===== config.mk =====
export PLATFORM = asap7
export DESIGN_NAME = dot_product_collector
export DESIGN_NICKNAME = d
export VERILOG_FILES = /design/src/rtl/dot_product_collector.sv
export SDC_FILE = /design/constraint.sdc
export NUM_CORES = 1
export LEC_CHECK = 0
export BUFFER_PORTS_ARGS = -buffer_cell BUFx4_ASAP7_75t_R
export CORE_AREA = 0.8 0.8 13.3 13.5
export CORNER = WC
export DETAILED_ROUTE_END_ITERATION = 8
export DIE_AREA = 0 0 14.1 14.3
export PLACE_DENSITY_LB_ADDON = 0.3
export SLEW_MARGIN = 15
export SYNTH_ARGS = -nofsm -noshare
export SYNTH_HDL_FRONTEND = slang
export SYNTH_SLANG_ARGS = --single-unit

===== constraint.sdc =====
# times in ps, capacitances in fF
create_clock -name clk -period 491 [get_ports clk]
set_input_delay 49.1 -clock clk [delete_from_list [all_inputs] [get_ports clk]]
set_output_delay 49.1 -clock clk [all_outputs]
set_load 10 [all_outputs]

===== src/rtl/dot_product_collector.sv =====
// ----------------------------------------------------------------------------
// dot_product_collector
//
// Downstream stage of the 3-element serial dot-product engine. Samples the
// engine result bus on each frame-start strobe and queues completed results in
// a small first-word-fall-through FIFO with a valid/ready output. The first
// strobe after reset carries the engine's reset value and is discarded.
//
// Ports:
//   clk          clock
//   resetn       synchronous active-low reset (shared with the engine)
//   dp_dout      engine result bus
//   dp_run       engine frame-start strobe, one cycle per frame
//   out_data     FIFO head result
//   out_valid    FIFO non-empty
//   out_ready    consumer accepts the head this cycle
//   level        current FIFO occupancy
//   overflow     sticky: a result was dropped because the FIFO was full
//   spacing_err  sticky: dp_run period differed from VECTOR_SIZE
//   clear        clears both sticky flags
//   out_tag      head entry sequence tag (only with DP_COLLECT_TAG_EN)
//
// Build option:
//   DP_COLLECT_TAG_EN  adds a per-capture sequence tag stored with each entry.
// ----------------------------------------------------------------------------
module dot_product_collector #(
    parameter int unsigned DOUT_WIDTH  = 18,
    parameter int unsigned VECTOR_SIZE = 6,
    parameter int unsigned FIFO_DEPTH  = 4,
    parameter int unsigned TAG_WIDTH   = 8
) (
    input  logic                          clk,
    input  logic                          resetn,
    input  logic [DOUT_WIDTH-1:0]         dp_dout,
    input  logic                          dp_run,
    output logic [DOUT_WIDTH-1:0]         out_data,
    output logic                          out_valid,
    input  logic                          out_ready,
    output logic [$clog2(FIFO_DEPTH):0]   level,
    output logic                          overflow,
    output logic                          spacing_err,
    input  logic                          clear
`ifdef DP_COLLECT_TAG_EN
    ,
    output logic [TAG_WIDTH-1:0]          out_tag
`endif
);

    localparam int unsigned PtrW = $clog2(FIFO_DEPTH);
    localparam int unsigned LvlW = PtrW + 1;
    localparam int unsigned GapW = $clog2(VECTOR_SIZE + 1);

    localparam logic [GapW-1:0] GapLast = GapW'(VECTOR_SIZE - 1);
    localparam logic [GapW-1:0] GapMax  = GapW'(VECTOR_SIZE);
    localparam logic [LvlW-1:0] LvlFull = LvlW'(FIFO_DEPTH);

    logic                  armed_q, armed_d;
    logic [GapW-1:0]       gap_q, gap_d;
    logic [PtrW-1:0]       wr_ptr_q, wr_ptr_d;
    logic [PtrW-1:0]       rd_ptr_q, rd_ptr_d;
    logic [LvlW-1:0]       level_q, level_d;
    logic                  overflow_q, overflow_d;
    logic                  spacing_q, spacing_d;
    logic [DOUT_WIDTH-1:0] mem_q [FIFO_DEPTH];

    logic full, pop, capture, push, drop, spacing_set;

    always_comb begin
        pop     = (level_q != '0) & out_ready;
        full    = (level_q == LvlFull);
        capture = dp_run & armed_q;
        // When full, a simultaneous pop frees the slot the push needs.
        push    = capture & (~full | pop);
        drop    = capture & full & ~pop;

        armed_d = armed_q | dp_run;

        gap_d = gap_q;
        if (dp_run) begin
            gap_d = '0;
        end else if (armed_q && (gap_q != GapMax)) begin
            gap_d = gap_q + GapW'(1);
        end

        // Early/late strobe, or a missing strobe when one was due.
        spacing_set = armed_q & (dp_run ? (gap_q != GapLast) : (gap_q == GapLast));

        wr_ptr_d = push ? wr_ptr_q + PtrW'(1) : wr_ptr_q;
        rd_ptr_d = pop  ? rd_ptr_q + PtrW'(1) : rd_ptr_q;

        level_d = level_q;
        unique case ({push, pop})
            2'b10:   level_d = level_q + LvlW'(1);
            2'b01:   level_d = level_q - LvlW'(1);
            default: level_d = level_q;
        endcase

        // Set wins over clear.
        overflow_d = drop | (overflow_q & ~clear);
        spacing_d  = spacing_set | (spacing_q & ~clear);
    end

    always_ff @(posedge clk) begin
        if (!resetn) begin
            armed_q    <= 1'b0;
            gap_q      <= '0;
            wr_ptr_q   <= '0;
            rd_ptr_q   <= '0;
            level_q    <= '0;
            overflow_q <= 1'b0;
            spacing_q  <= 1'b0;
        end else begin
            armed_q    <= armed_d;
            gap_q      <= gap_d;
            wr_ptr_q   <= wr_ptr_d;
            rd_ptr_q   <= rd_ptr_d;
            level_q    <= level_d;
            overflow_q <= overflow_d;
            spacing_q  <= spacing_d;
        end
    end

    always_ff @(posedge clk) begin
        if (!resetn) begin
            for (int i = 0; i < int'(FIFO_DEPTH); i++) begin
                mem_q[i] <= '0;
            end
        end else if (push) begin
            mem_q[wr_ptr_q] <= dp_dout;
        end
    end

    assign out_data    = mem_q[rd_ptr_q];
    assign out_valid   = (level_q != '0);
    assign level       = level_q;
    assign overflow    = overflow_q;
    assign spacing_err = spacing_q;

`ifdef DP_COLLECT_TAG_EN
    logic [TAG_WIDTH-1:0] tag_cnt_q;
    logic [TAG_WIDTH-1:0] tag_mem_q [FIFO_DEPTH];

    // The counter advances on dropped captures too, so drops show as tag gaps.
    always_ff @(posedge clk) begin
        if (!resetn) begin
            tag_cnt_q <= '0;
            for (int i = 0; i < int'(FIFO_DEPTH); i++) begin
                tag_mem_q[i] <= '0;
            end
        end else begin
            if (capture) begin
                tag_cnt_q <= tag_cnt_q + TAG_WIDTH'(1);
            end
            if (push) begin
                tag_mem_q[wr_ptr_q] <= tag_cnt_q;
            end
        end
    end

    assign out_tag = tag_mem_q[rd_ptr_q];
`else
    localparam int unsigned UnusedTagWidth = TAG_WIDTH;
`endif

endmodule


* Word-level counts from Yosys, hierarchy flattened
Memory sizes are Yosys's and may differ from the RTL's. A register that Yosys moved wholly into a read port is not among the register bits.
Cells that the tools add are included.
** Cells by class
- Add/sub/neg operators :: 5
- Bitwise logic cells :: 16
- Reduce and logical (&&, ||, !) cells :: 5
- Equality and inequality tests :: 6
- Muxes and demuxes :: 11
** Operators with widths (count)
- 18-bit two-way mux :: 1
- 18-bit OR reduction :: 1
- 1-bit AND :: 8
- 3-bit by 1-bit adder with 3-bit output, second input constant :: 2
- 3-bit == test, second input constant :: 2
- 1-bit two-way mux :: 6
- 2-bit two-way mux :: 3
- 3-bit != test, second input constant :: 2
- 3-bit one-hot mux with 2 select lines :: 1
- 2-bit by 1-bit adder with 2-bit output, second input constant :: 2
- 1-bit inverter :: 4
- 1-bit bitwise OR :: 4
- 3-bit nonzero test :: 1
- 3-bit by 1-bit subtractor with 3-bit output, second input constant :: 1
- 2-bit by 1-bit == test with 1-bit output, second input constant :: 1
- 2-bit == test, second input constant :: 1
- 2-bit nonzero test :: 1
- 2-bit OR reduction :: 1
- 1-bit logical AND :: 1
** Storage, ports and cells
- Output and inout bits :: 24
- Logic and storage cells :: 51
- Bits in writable memories :: 72
- Memories :: 1
- Bits in registers :: 13
- Bits of input ports :: 23
** Memory list
- mem_q :: depth 4, bits a word 18, rd ports 1, clocked after memory_dff 1, wr ports 4, line 64 : logic [DOUT_WIDTH-1:0] mem_q [FIFO_DEPTH];

* Longest topological paths before layout
Gate-level depths: netlist of the first run.
- Depth after elaboration :: 9
- Gate-level depth with buffers :: 6
- Mapped depth without buffers :: 4

* Least setup slack after synthesis of the first run
Ideal clock, no wire load.
- Kind :: reg-to-reg
- Start point :: register level_q[0], in the netlist level[0]
- End point :: register level_q[1], in the netlist level[1]
- Arrival :: 355.7 ps
- Buffers on the path :: 0
- Required time :: 462.7 ps
- Stages on the path, launching flop included :: 5
- Path slack :: 107.0 ps
- Clock period less this slack :: 384.0 ps
- Library setup time :: 28.3 ps
- Cells stage by stage :: DFFHQNx1 > INVx1 > AND4x1 > AO32x1 > OA21x2
** On the way
- Cells in the longest elaborated chain, start to end :: 6
- Elaborated cells between the ends (all ways) :: 12
- Those cells by class :: add/sub (2); eq/ne (3); mux (1); bitwise (4); reduce/logical (2)
** Ends and longest elaborated chain
- from (decl) :: line 61 : logic [LvlW-1:0] level_q, level_d;
- from (signal assigned) :: line 117 : level_q <= level_d;
- 3-bit nonzero test / 3-bit == test (equally long branches) :: line 69, 70
- 1-bit AND / 1-bit inverter (equally long branches) :: line 69, 73
- 1-bit bitwise OR :: line 73 : push = capture & (~full | pop);
- 1-bit AND :: line 73
- 2-bit by 1-bit == test with 1-bit output / 2-bit == test (equally long branches) :: line 92 : unique case ({push, pop})
- 3-bit one-hot mux with 2 select lines / 2-bit nonzero test (equally long branches)
Parallel ways exist; a longest one is shown, timed or not.
A chain may end at the register's enable or synchronous reset.

==> results by group, run 1 <==
Power and ir drop
  – Combinational power share: 0.179
  – NetSw: 88.4 uW
  – Pwr Total: 313 uW
  – Seq pwr share: 0.550
  – Leak: 1110 nW
  – Internal power: 224 uW
  – Clock network power share: 0.272
  – Total power divided by cell area: 4140 mW/mm^2
  – Switching portion of total power: 0.282
  – Peak supply drop: 0.00136 V

Global route
  – GR Layer Usage M3: 0.169
  – Overflow after GRT: 0
  – All-Layer GR Usage: 0.0808
  – GR Util M2: 0.175
  – Largest net degree at the start of global routing: 88
  – Vias in the first global route: 4278
  – M4 usage: 0.0329
  – First-pass GRT wire length: 2.09 mm
  – GRT Max-Usage Layer: M2

Clocking
  – Clock slew at reported path FFs: 36 ps
  – Clock sinks: 87
  – Root Driver: BUFx4
  – CTS Buffer Depth: 2
  – Postcts setup bufs: 0
  – CTS tree: done
  – CTS buffer count: 9
  – H-tree levels: 3
  – Skew-Pair Late Insertion Delay: 94 ps

Critical path
  – CP Launch Type: flip-flop
  – Slowest cell on the critical path: DFFHQNx3
  – Worst EP required: 442 ps
  – Critical Path, Cell by Cell: BUFx3, OA211x2, AO21x1, BUFx4
  – Critical path type: flip-flop to output pin
  – RR Startpoint: level[2]$_SDFFE_PN0P_
  – WP buf/inv: 2
  – Reg2Reg Depth: 5
  – Critical path's top delay family: flip-flops
  – Crit end category: output pin
  – Critical path peak fanout: 13
  – CP Data Arrival Time: 438 ps
  – Worst r2r dst: mem_q[0][7]$_SDFFCE_PN0P_
  – CP max stage delay: 131 ps
  – Reg2Reg Setup Slack: 79 ps

Yosys
  – Most frequent cell after synthesis: DFFHQNx1
  – Area contributors post-synth: DFFHQNx1 38%, AOI21x1 12%, OA21x2 11%
  – Synth top cells by count: 87 x DFFHQNx1, 76 x OA21x2, 75 x AND3x1
  – Cell variety after synth: 20
  – Net Count, Synth: 570
  – Synth warn: 1
  – Mapped Cells: 547
  – Synth Register Bits: 87
  – Yosys top cell area share: 0.376
  – Cell taking the most area after synthesis: DFFHQNx1
  – Netlist Area Pre-Place: 67.5 sq um
  – Syn_area_per_cell: 0.123 sq um
  – Asr flop ratio synth: 0
  – Synth Flop Type: DFFHQNx1
  – Register area share after synthesis: 0.376

Route
  – Via count: 4720
  – DR DRC count: 0
  – Wire per inst: 1.96 um
  – DR iter-0 viols: 71
  – Routed vias/inst: 7.00
  – Routed Antenna Nets: 0
  – Routed WL: 1.32 mm
  – DR pass1 iterations: 4

STA
  – Slew @ Worst Pin: 166 ps
  – Hold slack: 6.71 ps
  – Setup TNS Final: 0 ps
  – RSZ-0062 raised after global routing: true
  – Min cycle time layout: 487 ps
  – Setup Viol. Count Final: 0
  – Worst Skew: 6.33 ps
  – Final Cycle Share: 0.992
  – Final hold vios: 0
  – Slew margin rel.: 0.480
  – Fmax: 2.05 GHz
  – Setup ws final: 3.74 ps
  – Slew Viols, Final: 0

Place
  – Final RePlAce weighted congestion: 0.526
  – Post-placement cell count: 656
  – IO Port Bufs: 46
  – Post-place setup slack: 80.8 ps
  – Area after DPL: 73.0 sq um
  – Hpwl dp: 873 um

Flow run
  – Max-cap violations: 0

Floorplanning
  – IO Count: 47
  – Die width: 14.1 um
  – FP Rows: 47
  – Core Region: 158 sq um
  – Die Span Y: 14.3 um
  – Area of the die: 202 sq um
  – Initial core utilization: 0.426

Finish
  – Post-layout util: 0.478
  – Synth-to-layout area growth: 12.1%
  – Share of cells above drive strength 1: 0.338
  – Ant diodes: 0
  – Final cell count without fillers: 674
  – Final nets: 600
  – Fin area: 75.6 sq um
  – Layout fillers: 811

Worst hold path
  – HP Start: dp_run
  – Hold Crit Depth: 2
  – Worst hold path class: input port to flip-flop
  – WHS Endpoint: armed_q$_SDFF_PN0_

Outcome
  – Status: completed
[layout by cell type, fill, tap and decap left out]
cell and instances:
DFFHQNx1 86, OA21x2 76, AND3x1 75, AOI21x1 72, INVx1 52, BUFx4 46
AO21x1 43, NOR2x1 23, NAND2x1 21, OA211x2 21, BUFx2 13, AND2x2 10
BUFx4f 10, XNOR2x2 4, AND4x1 4, BUFx5 4, AOI211x1 3, BUFx16f 3
BUFx6f 3, AOI22x1 2, NAND3x1 1, INVx2 1, AO32x1 1, OR3x1 1
OA31x2 1, DFFHQNx3 1, INVx3 1, BUFx10 1, BUFx3 1
[worst max path at each step]
stage | endpoint | slack [ps] | cells after the start
floorplan | level[1]$_SDFFE_PN0P_ | 107 | 4
global placement | out_data[8] | 88 | 4
detailed placement | mem_q[3][7]$_DFFE_PP_ | 81 | 5
CTS | out_data[15] | 2 | 4
global route | out_data[6] | -11 | 4
finish | out_data[6] | 4 | 4
[repair_timing]
| action | 4_1_cts | 5_1_grt |
|---|---|---|
| setup endpoints to repair | 18 | 14 |
| hold endpoints to repair | 1 | 0 |
| resized for setup | 5 | 11 |
| hold buffers | 1 | 0 |
| pin swaps | 0 | 0 |
| cloned | 0 | 1 |
[metal layers]
layer	up-vias	wire (um)
M1	1933	-
M2	2568	510
M3	198	683
M4	19	107
M5	2	16
M6	0	2
M7	-	0
[power groups by stage]
stage               registers (mW)  clock network (mW)  logic [mW]
floorplan                    0.179                   0      0.0410
global placement             0.179                   0      0.0542
detailed placement           0.179                   0      0.0546
CTS                          0.172              0.0862      0.0549
global route                 0.172              0.0913      0.0585
finish                       0.172              0.0851      0.0560
[layout make-up]
cell class | instances | area, sq um | area share
multi-input combinational | 358 | 36.1 | 0.477
sequential | 87 | 25.4 | 0.336
tap | 94 | 2.74 | 0.0363
inverter | 53 | 2.33 | 0.0309
timing repair buffer | 68 | 7.71 | 0.102
clock inverter | 1 | 0.0729 | 0.000964
clock buffer | 13 | 1.25 | 0.0166
[state kept, by name, indices dropped and copies added, names as in the netlist, named ones only]
register,count
mem_q,72
wr_ptr_q,2
gap_q,3
armed_q,1
level,3
overflow,1
rd_ptr_q,2
spacing_err,1
[kinds of logic (layout without fill, tap and decap cells)]
| kind of cell | Yosys count | count (layout) | synth area share |
|---|---|---|---|
| flip-flops | 87 | 87 | 0.376 |
| AND/OR/NAND/NOR | 135 | 135 | 0.177 |
| XOR/XNOR | 4 | 4 | 0.00951 |
| buffers and inverters | 102 | 135 | 0.0890 |
| AO/OA/AOI/OAI | 219 | 219 | 0.349 |
(Power assumes the default switching activity.)
==> run 2: changes to the inputs <==
--- a/config.mk
+++ b/config.mk
@@ -8,9 +8,11 @@
 export BUFFER_PORTS_ARGS = -buffer_cell BUFx4_ASAP7_75t_R
 export CORE_AREA = 0.8 0.8 13.3 13.5
 export CORNER = WC
+export CTS_CLUSTER_DIAMETER = 20
 export DETAILED_ROUTE_END_ITERATION = 8
 export DIE_AREA = 0 0 14.1 14.3
 export PLACE_DENSITY_LB_ADDON = 0.3
+export REMOVE_ABC_BUFFERS = 1
 export SLEW_MARGIN = 15
 export SYNTH_ARGS = -nofsm -noshare
 export SYNTH_HDL_FRONTEND = slang
==> results by group, run 2 (synthesis results as in run 1) <==
Outcome
  – Status: completed

STA
  – Slew margin rel.: 0.200 (-0.280)
  – Worst Skew: 6.24 ps (-0.0962 ps)
  – Fmax: 2.07 GHz (+0.93%)
  – RSZ-0062 raised after global routing: true
  – Hold slack: 17.8 ps (+11.1 ps)
  – Slew Viols, Final: 0 (unchanged)
  – Slew @ Worst Pin: 256 ps (+89.7 ps)
  – Final hold vios: 0 (unchanged)
  – Setup TNS Final: 0 ps (unchanged)
  – Final Cycle Share: 0.983 (-0.00916)
  – Min cycle time layout: 483 ps (-4.50 ps)
  – Setup Viol. Count Final: 0 (unchanged)

Power and ir drop
  – Pwr Total: 333 uW (+6.5%)
  – Total power divided by cell area: 4280 mW/mm^2 (+3.4%)
  – Peak supply drop: 0.00137 V (+1.2%)
  – Leak: 1190 nW (+7.8%)

Clocking
  – Clock slew at reported path FFs: 38 ps (+2 ps)
  – Skew-Pair Late Insertion Delay: 94 ps (about the same)
  – CTS buffer count: 9 (unchanged)
  – Clock sinks: 87 (unchanged)
  – CTS Buffer Depth: 2 (unchanged)
  – H-tree levels: 3 (unchanged)
  – CTS tree: done
  – Root Driver: BUFx4

Flow run
  – Max-cap violations: 0 (unchanged)

Global route
  – All-Layer GR Usage: 0.0755 (-0.00532)
  – First-pass GRT wire length: 1.99 mm (-4.6%)
  – Largest net degree at the start of global routing: 88 (unchanged)
  – Overflow after GRT: 0 (unchanged)
  – Vias in the first global route: 4334 (+1.3%)

Route
  – Routed Antenna Nets: 0 (unchanged)
  – Via count: 4808 (+1.9%)
  – DR DRC count: 0 (unchanged)
  – Routed vias/inst: 7.05 (+0.67%)
  – DR pass1 iterations: 4 (unchanged)
  – Routed WL: 1.24 mm (-5.8%)
  – Wire per inst: 1.82 um (-6.9%)
  – DR iter-0 viols: 92 (+30%)

Floorplanning
  – Core Region: 158 sq um (unchanged)
  – IO Count: 47 (unchanged)
  – Die width: 14.1 um (unchanged)
  – Area of the die: 202 sq um (unchanged)
  – FP Rows: 47 (unchanged)
  – Initial core utilization: 0.426 (unchanged)
  – Die Span Y: 14.3 um (unchanged)

Place
  – Hpwl dp: 771 um (-12%)
  – Area after DPL: 73.0 sq um (about the same)
  – Final RePlAce weighted congestion: 0.527 (about the same)
  – IO Port Bufs: 46 (unchanged)

Worst hold path
  – HP Start: resetn
  – Worst hold path class: input port to flip-flop
  – Hold Crit Depth: 2 (unchanged)
  – WHS Endpoint: mem_q[2][9]$_SDFFCE_PN0P_

Finish
  – Biggest register: mem_q
  – Share of cells above drive strength 1: 0.347 (+0.00901)
  – Most frequent cells in the layout: 86 x DFFHQNx1, 76 x OA21x2, 75 x AND3x1
  – Commonest non-fill, non-tap cell in the layout: DFFHQNx1
  – Final nets: 606 (+1.0%)
  – Post-layout util: 0.492 (+0.0142)
  – Number of flip-flops in the largest register: 72 (unchanged)
  – Ant diodes: 0 (unchanged)
  – Synth-to-layout area growth: 15.4%
  – Fin area: 77.9 sq um (+3.0%)

Critical path
  – Worst EP required: 442 ps (about the same)
  – CP Launch Type: flip-flop
  – Reg2Reg Depth: 6 (+1)
  – Critical path peak fanout: 16 (+3)
  – Crit end category: output pin
  – CP Data Arrival Time: 434 ps (-5 ps)
  – Critical path type: flip-flop to output pin
  – Reg2Reg Setup Slack: 64 ps (-15 ps)
  – Worst r2r dst: mem_q[0][7]$_SDFFCE_PN0P_
  – RR Startpoint: level[1]$_SDFFE_PN0P_
[run 2: how the worst max path moves through the flow]
stage               slack (ps)                   endpoint                   from  depth (start not counted)
floorplan                -1146   wr_ptr_q[0]$_SDFFE_PN0P_  level[0]$_SDFFE_PN0P_                          4
CTS                        0.3                out_data[1]              flip-flop                          4
detailed placement          70  mem_q[0][7]$_SDFFCE_PN0P_  level[0]$_SDFFE_PN0P_                          6
global route               -12               out_data[11]              flip-flop                          6
finish                       8               out_data[15]              flip-flop                          5
global placement            76  mem_q[0][7]$_SDFFCE_PN0P_  level[0]$_SDFFE_PN0P_                          6
[run 2: layout make-up]
| cell class | instances | area (sq um) |
|---|---|---|
| inverters | 53 | 2.33 |
| flip-flops and latches | 87 | 25.4 |
| clock buffers | 15 | 1.75 |
| fillers | 811 | 80.4 |
| multi-input cells | 358 | 36.1 |
| well taps | 94 | 2.74 |
| clock inverters | 1 | 0.0729 |
| repair buffers | 74 | 9.46 |
[run 2: stage by stage]
stage	worst slack (ps)	instances
final	8.24	682
after global placement	76.0	654
after CTS	0.328	672
after global routing	-12.5	682
after floorplan	-1146	498
after detailed placement	70.2	654
[run 2: critical path, cell delays in order (launching register included)]
cell and delay (ps):
DFFHQNx3 135, BUFx6f 44, BUFx12f 32, OA211x2 51
AO21x1 38, BUFx6f 37
[run 2: timing repair]
item | in CTS | in global routing
setup endpoints to repair | 18 | 17
gates cloned | 0 | 3
gates resized for setup | 2 | 52
pin swaps | 0 | 8
hold endpoints to repair | 1 | 1
setup buffers | 1 | 4
hold buffers | 1 | 1
[run 2: per-layer routing]
layer  up-vias  part of all wire  wire length, um  GRT usage
M6           0                 0                0          0
M3         194              0.48              599      0.148
M5           0             0.023               29     0.0239
M1        1947                 -                -          -
M4          33             0.073               91     0.0223
M7           -                 0                0          0
M2        2634              0.42              523      0.173
[run 2: where the power goes]
part | internal, mW | switching, mW | total, mW
registers | 0.169 | 0.00290 | 0.172
logic | 0.0217 | 0.0343 | 0.0569
clock network | 0.0500 | 0.0544 | 0.104
==> run 3: changes to the inputs <==
==> constraint.sdc (replaced) <==
# times in ps, capacitances in fF
create_clock -name clk -period 491 [get_ports clk]
set_input_delay 24.55 -clock clk [delete_from_list [all_inputs] [get_ports clk]]
set_output_delay 24.55 -clock clk [all_outputs]
set_load 10 [all_outputs]
==> results by group, run 3 (synthesis results as in run 1) <==
Power and ir drop
  – Leak: 1140 nW (-4.8%)
  – Peak supply drop: 0.00168 V (+22%)
  – Total power divided by cell area: 4320 mW/mm^2 (+0.86%)
  – Pwr Total: 335 uW (+0.55%)

Route
  – Wire per inst: 1.70 um (-6.6%)
  – Routed WL: 1.19 mm (-4.1%)
  – Via count: 4784 (-0.50%)
  – DR iter-0 viols: 97 (+5.4%)
  – Routed vias/inst: 6.83 (-3.1%)
  – DR DRC count: 0 (unchanged)
  – DR pass1 iterations: 4 (unchanged)
  – Routed Antenna Nets: 0 (unchanged)

Floorplanning
  – Die width: 14.1 um (unchanged)
  – Die Span Y: 14.3 um (unchanged)
  – Core Region: 158 sq um (unchanged)
  – IO Count: 47 (unchanged)
  – Initial core utilization: 0.426 (unchanged)
  – FP Rows: 47 (unchanged)
  – Area of the die: 202 sq um (unchanged)

Finish
  – Ant diodes: 0 (unchanged)
  – Number of flip-flops in the largest register: 72 (unchanged)
  – Share of cells above drive strength 1: 0.366 (+0.0194)
  – Synth-to-layout area growth: 15.0%
  – Commonest non-fill, non-tap cell in the layout: DFFHQNx1
  – Post-layout util: 0.490 (-0.00147)
  – Final nets: 624 (+3.0%)
  – Most frequent cells in the layout: 86 x DFFHQNx1, 76 x OA21x2, 75 x AND3x1
  – Fin area: 77.6 sq um (-0.30%)
  – Biggest register: mem_q

Critical path
  – Slowest cell on the critical path: DFFHQNx3
  – Critical path's top delay family: flip-flops
  – CP Launch Type: flip-flop
  – WP buf/inv: 2 (-1)
  – CP Data Arrival Time: 450 ps (+16 ps)
  – CP max stage delay: 138 ps (+3 ps)
  – Worst EP required: 466 ps (+25 ps)
  – Critical Path, Cell by Cell: BUFx6f, OA211x2, AO21x1, BUFx4
  – Critical path peak fanout: 28 (+12)
  – Crit end category: output pin
  – Critical path type: flip-flop to output pin

STA
  – Slew Viols, Final: 0 (unchanged)
  – Setup TNS Final: 0 ps (unchanged)
  – Slew margin rel.: 0.210 (+0.0106)
  – Slew @ Worst Pin: 253 ps (-3.40 ps)
  – Final hold vios: 0 (unchanged)
  – Fmax: 2.11 GHz (+1.8%)
  – Setup ws final: 16.6 ps (+8.34 ps)
  – Setup Viol. Count Final: 0 (unchanged)
  – Worst Skew: 6.28 ps (+0.0454 ps)
  – Final Cycle Share: 0.966 (-0.0170)
  – Min cycle time layout: 474 ps (-8.34 ps)
  – RSZ-0062 raised after global routing: false

Global route
  – Overflow after GRT: 0 (unchanged)
  – First-pass GRT wire length: 1.99 mm (-0.10%)
  – All-Layer GR Usage: 0.0750 (-0.000494)
  – Vias in the first global route: 4343 (+0.21%)
  – Largest net degree at the start of global routing: 88 (unchanged)

Clocking
  – Root Driver: BUFx4
  – H-tree levels: 3 (unchanged)
  – CTS Buffer Depth: 2 (unchanged)
  – Clock slew at reported path FFs: 40 ps (about the same)
  – CTS buffer count: 9 (unchanged)
  – Clock sinks: 87 (unchanged)
  – Skew-Pair Late Insertion Delay: 94 ps (about the same)
  – CTS tree: done

Outcome
  – Status: completed

Place
  – Post-place setup slack: 66.3 ps (-3.93 ps)
  – IO Port Bufs: 46 (unchanged)
  – Final RePlAce weighted congestion: 0.522 (-0.99%)
  – Hpwl dp: 765 um (-0.74%)
  – Area after DPL: 73.0 sq um (about the same)

Worst hold path
  – Worst hold path class: input port to flip-flop

Flow run
  – Max-cap violations: 0 (unchanged)
==> run 3: timing repair <==
item / in CTS / in global routing
setup buffers: 0 / 3
resized for setup: 2 / 2
setup endpoints to repair: 13 / 18
hold endpoints to repair: 75 / 19
hold buffers: 22 / 2
==> run 3: final cells by class <==
| cell class | instances | area [sq um] |
|---|---|---|
| clock buffer | 15 | 1.79 |
| clock inverter | 1 | 0.0729 |
| fill | 824 | 80.7 |
| inverter | 53 | 2.33 |
| multi-input combinational | 358 | 36.1 |
| sequential | 87 | 25.4 |
| tap | 94 | 2.74 |
| timing repair buffer | 92 | 9.19 |
==> run 3: path summary, 6_finish.rpt <==
path / slack [ps] / startpoint / depth (start not counted) / to
worst min register to register: 107 / mem_q[0][3]$_SDFFCE_PN0P_ / 2 / mem_q[0][3]$_SDFFCE_PN0P_
worst max register to register: 59 / level[0]$_SDFFE_PN0P_ / 6 / mem_q[0][7]$_SDFFCE_PN0P_
worst max-delay path: 17 / flip-flop / 4 / out_data[1]
worst min-delay path: 16 / dp_dout[4] / 3 / mem_q[1][4]$_SDFFCE_PN0P_
==> run 3: power breakdown <==
part	leakage [nW]	switching, mW	internal [mW]	total (mW)
Clock	32.4	0.0541	0.0524	0.107
Combinational	883	0.0341	0.0217	0.0566
Sequential	222	0.00287	0.169	0.172
==> run 3: worst min-delay path, stage by stage <==
cell and delay [ps]:
BUFx2 23, BUFx4 39, OA211x2 48
==> run 3: metrics by stage <==
stage,hold WS (ps),std cells
after floorplan,28.5,498
after global placement,77.5,655
after detailed placement,78.4,655
after CTS,3.09,693
after global routing,9.63,700
final,16.2,700
==> run 3: per-layer routing <==
metal  vias to the layer above  wire [um]  track usage
M1                        1983          -            -
M2                        2545        500        0.177
M3                         225        566        0.145
M4                          31         98       0.0207
M5                           0         28       0.0229
M6                           0          0            0
M7                           -          0            0
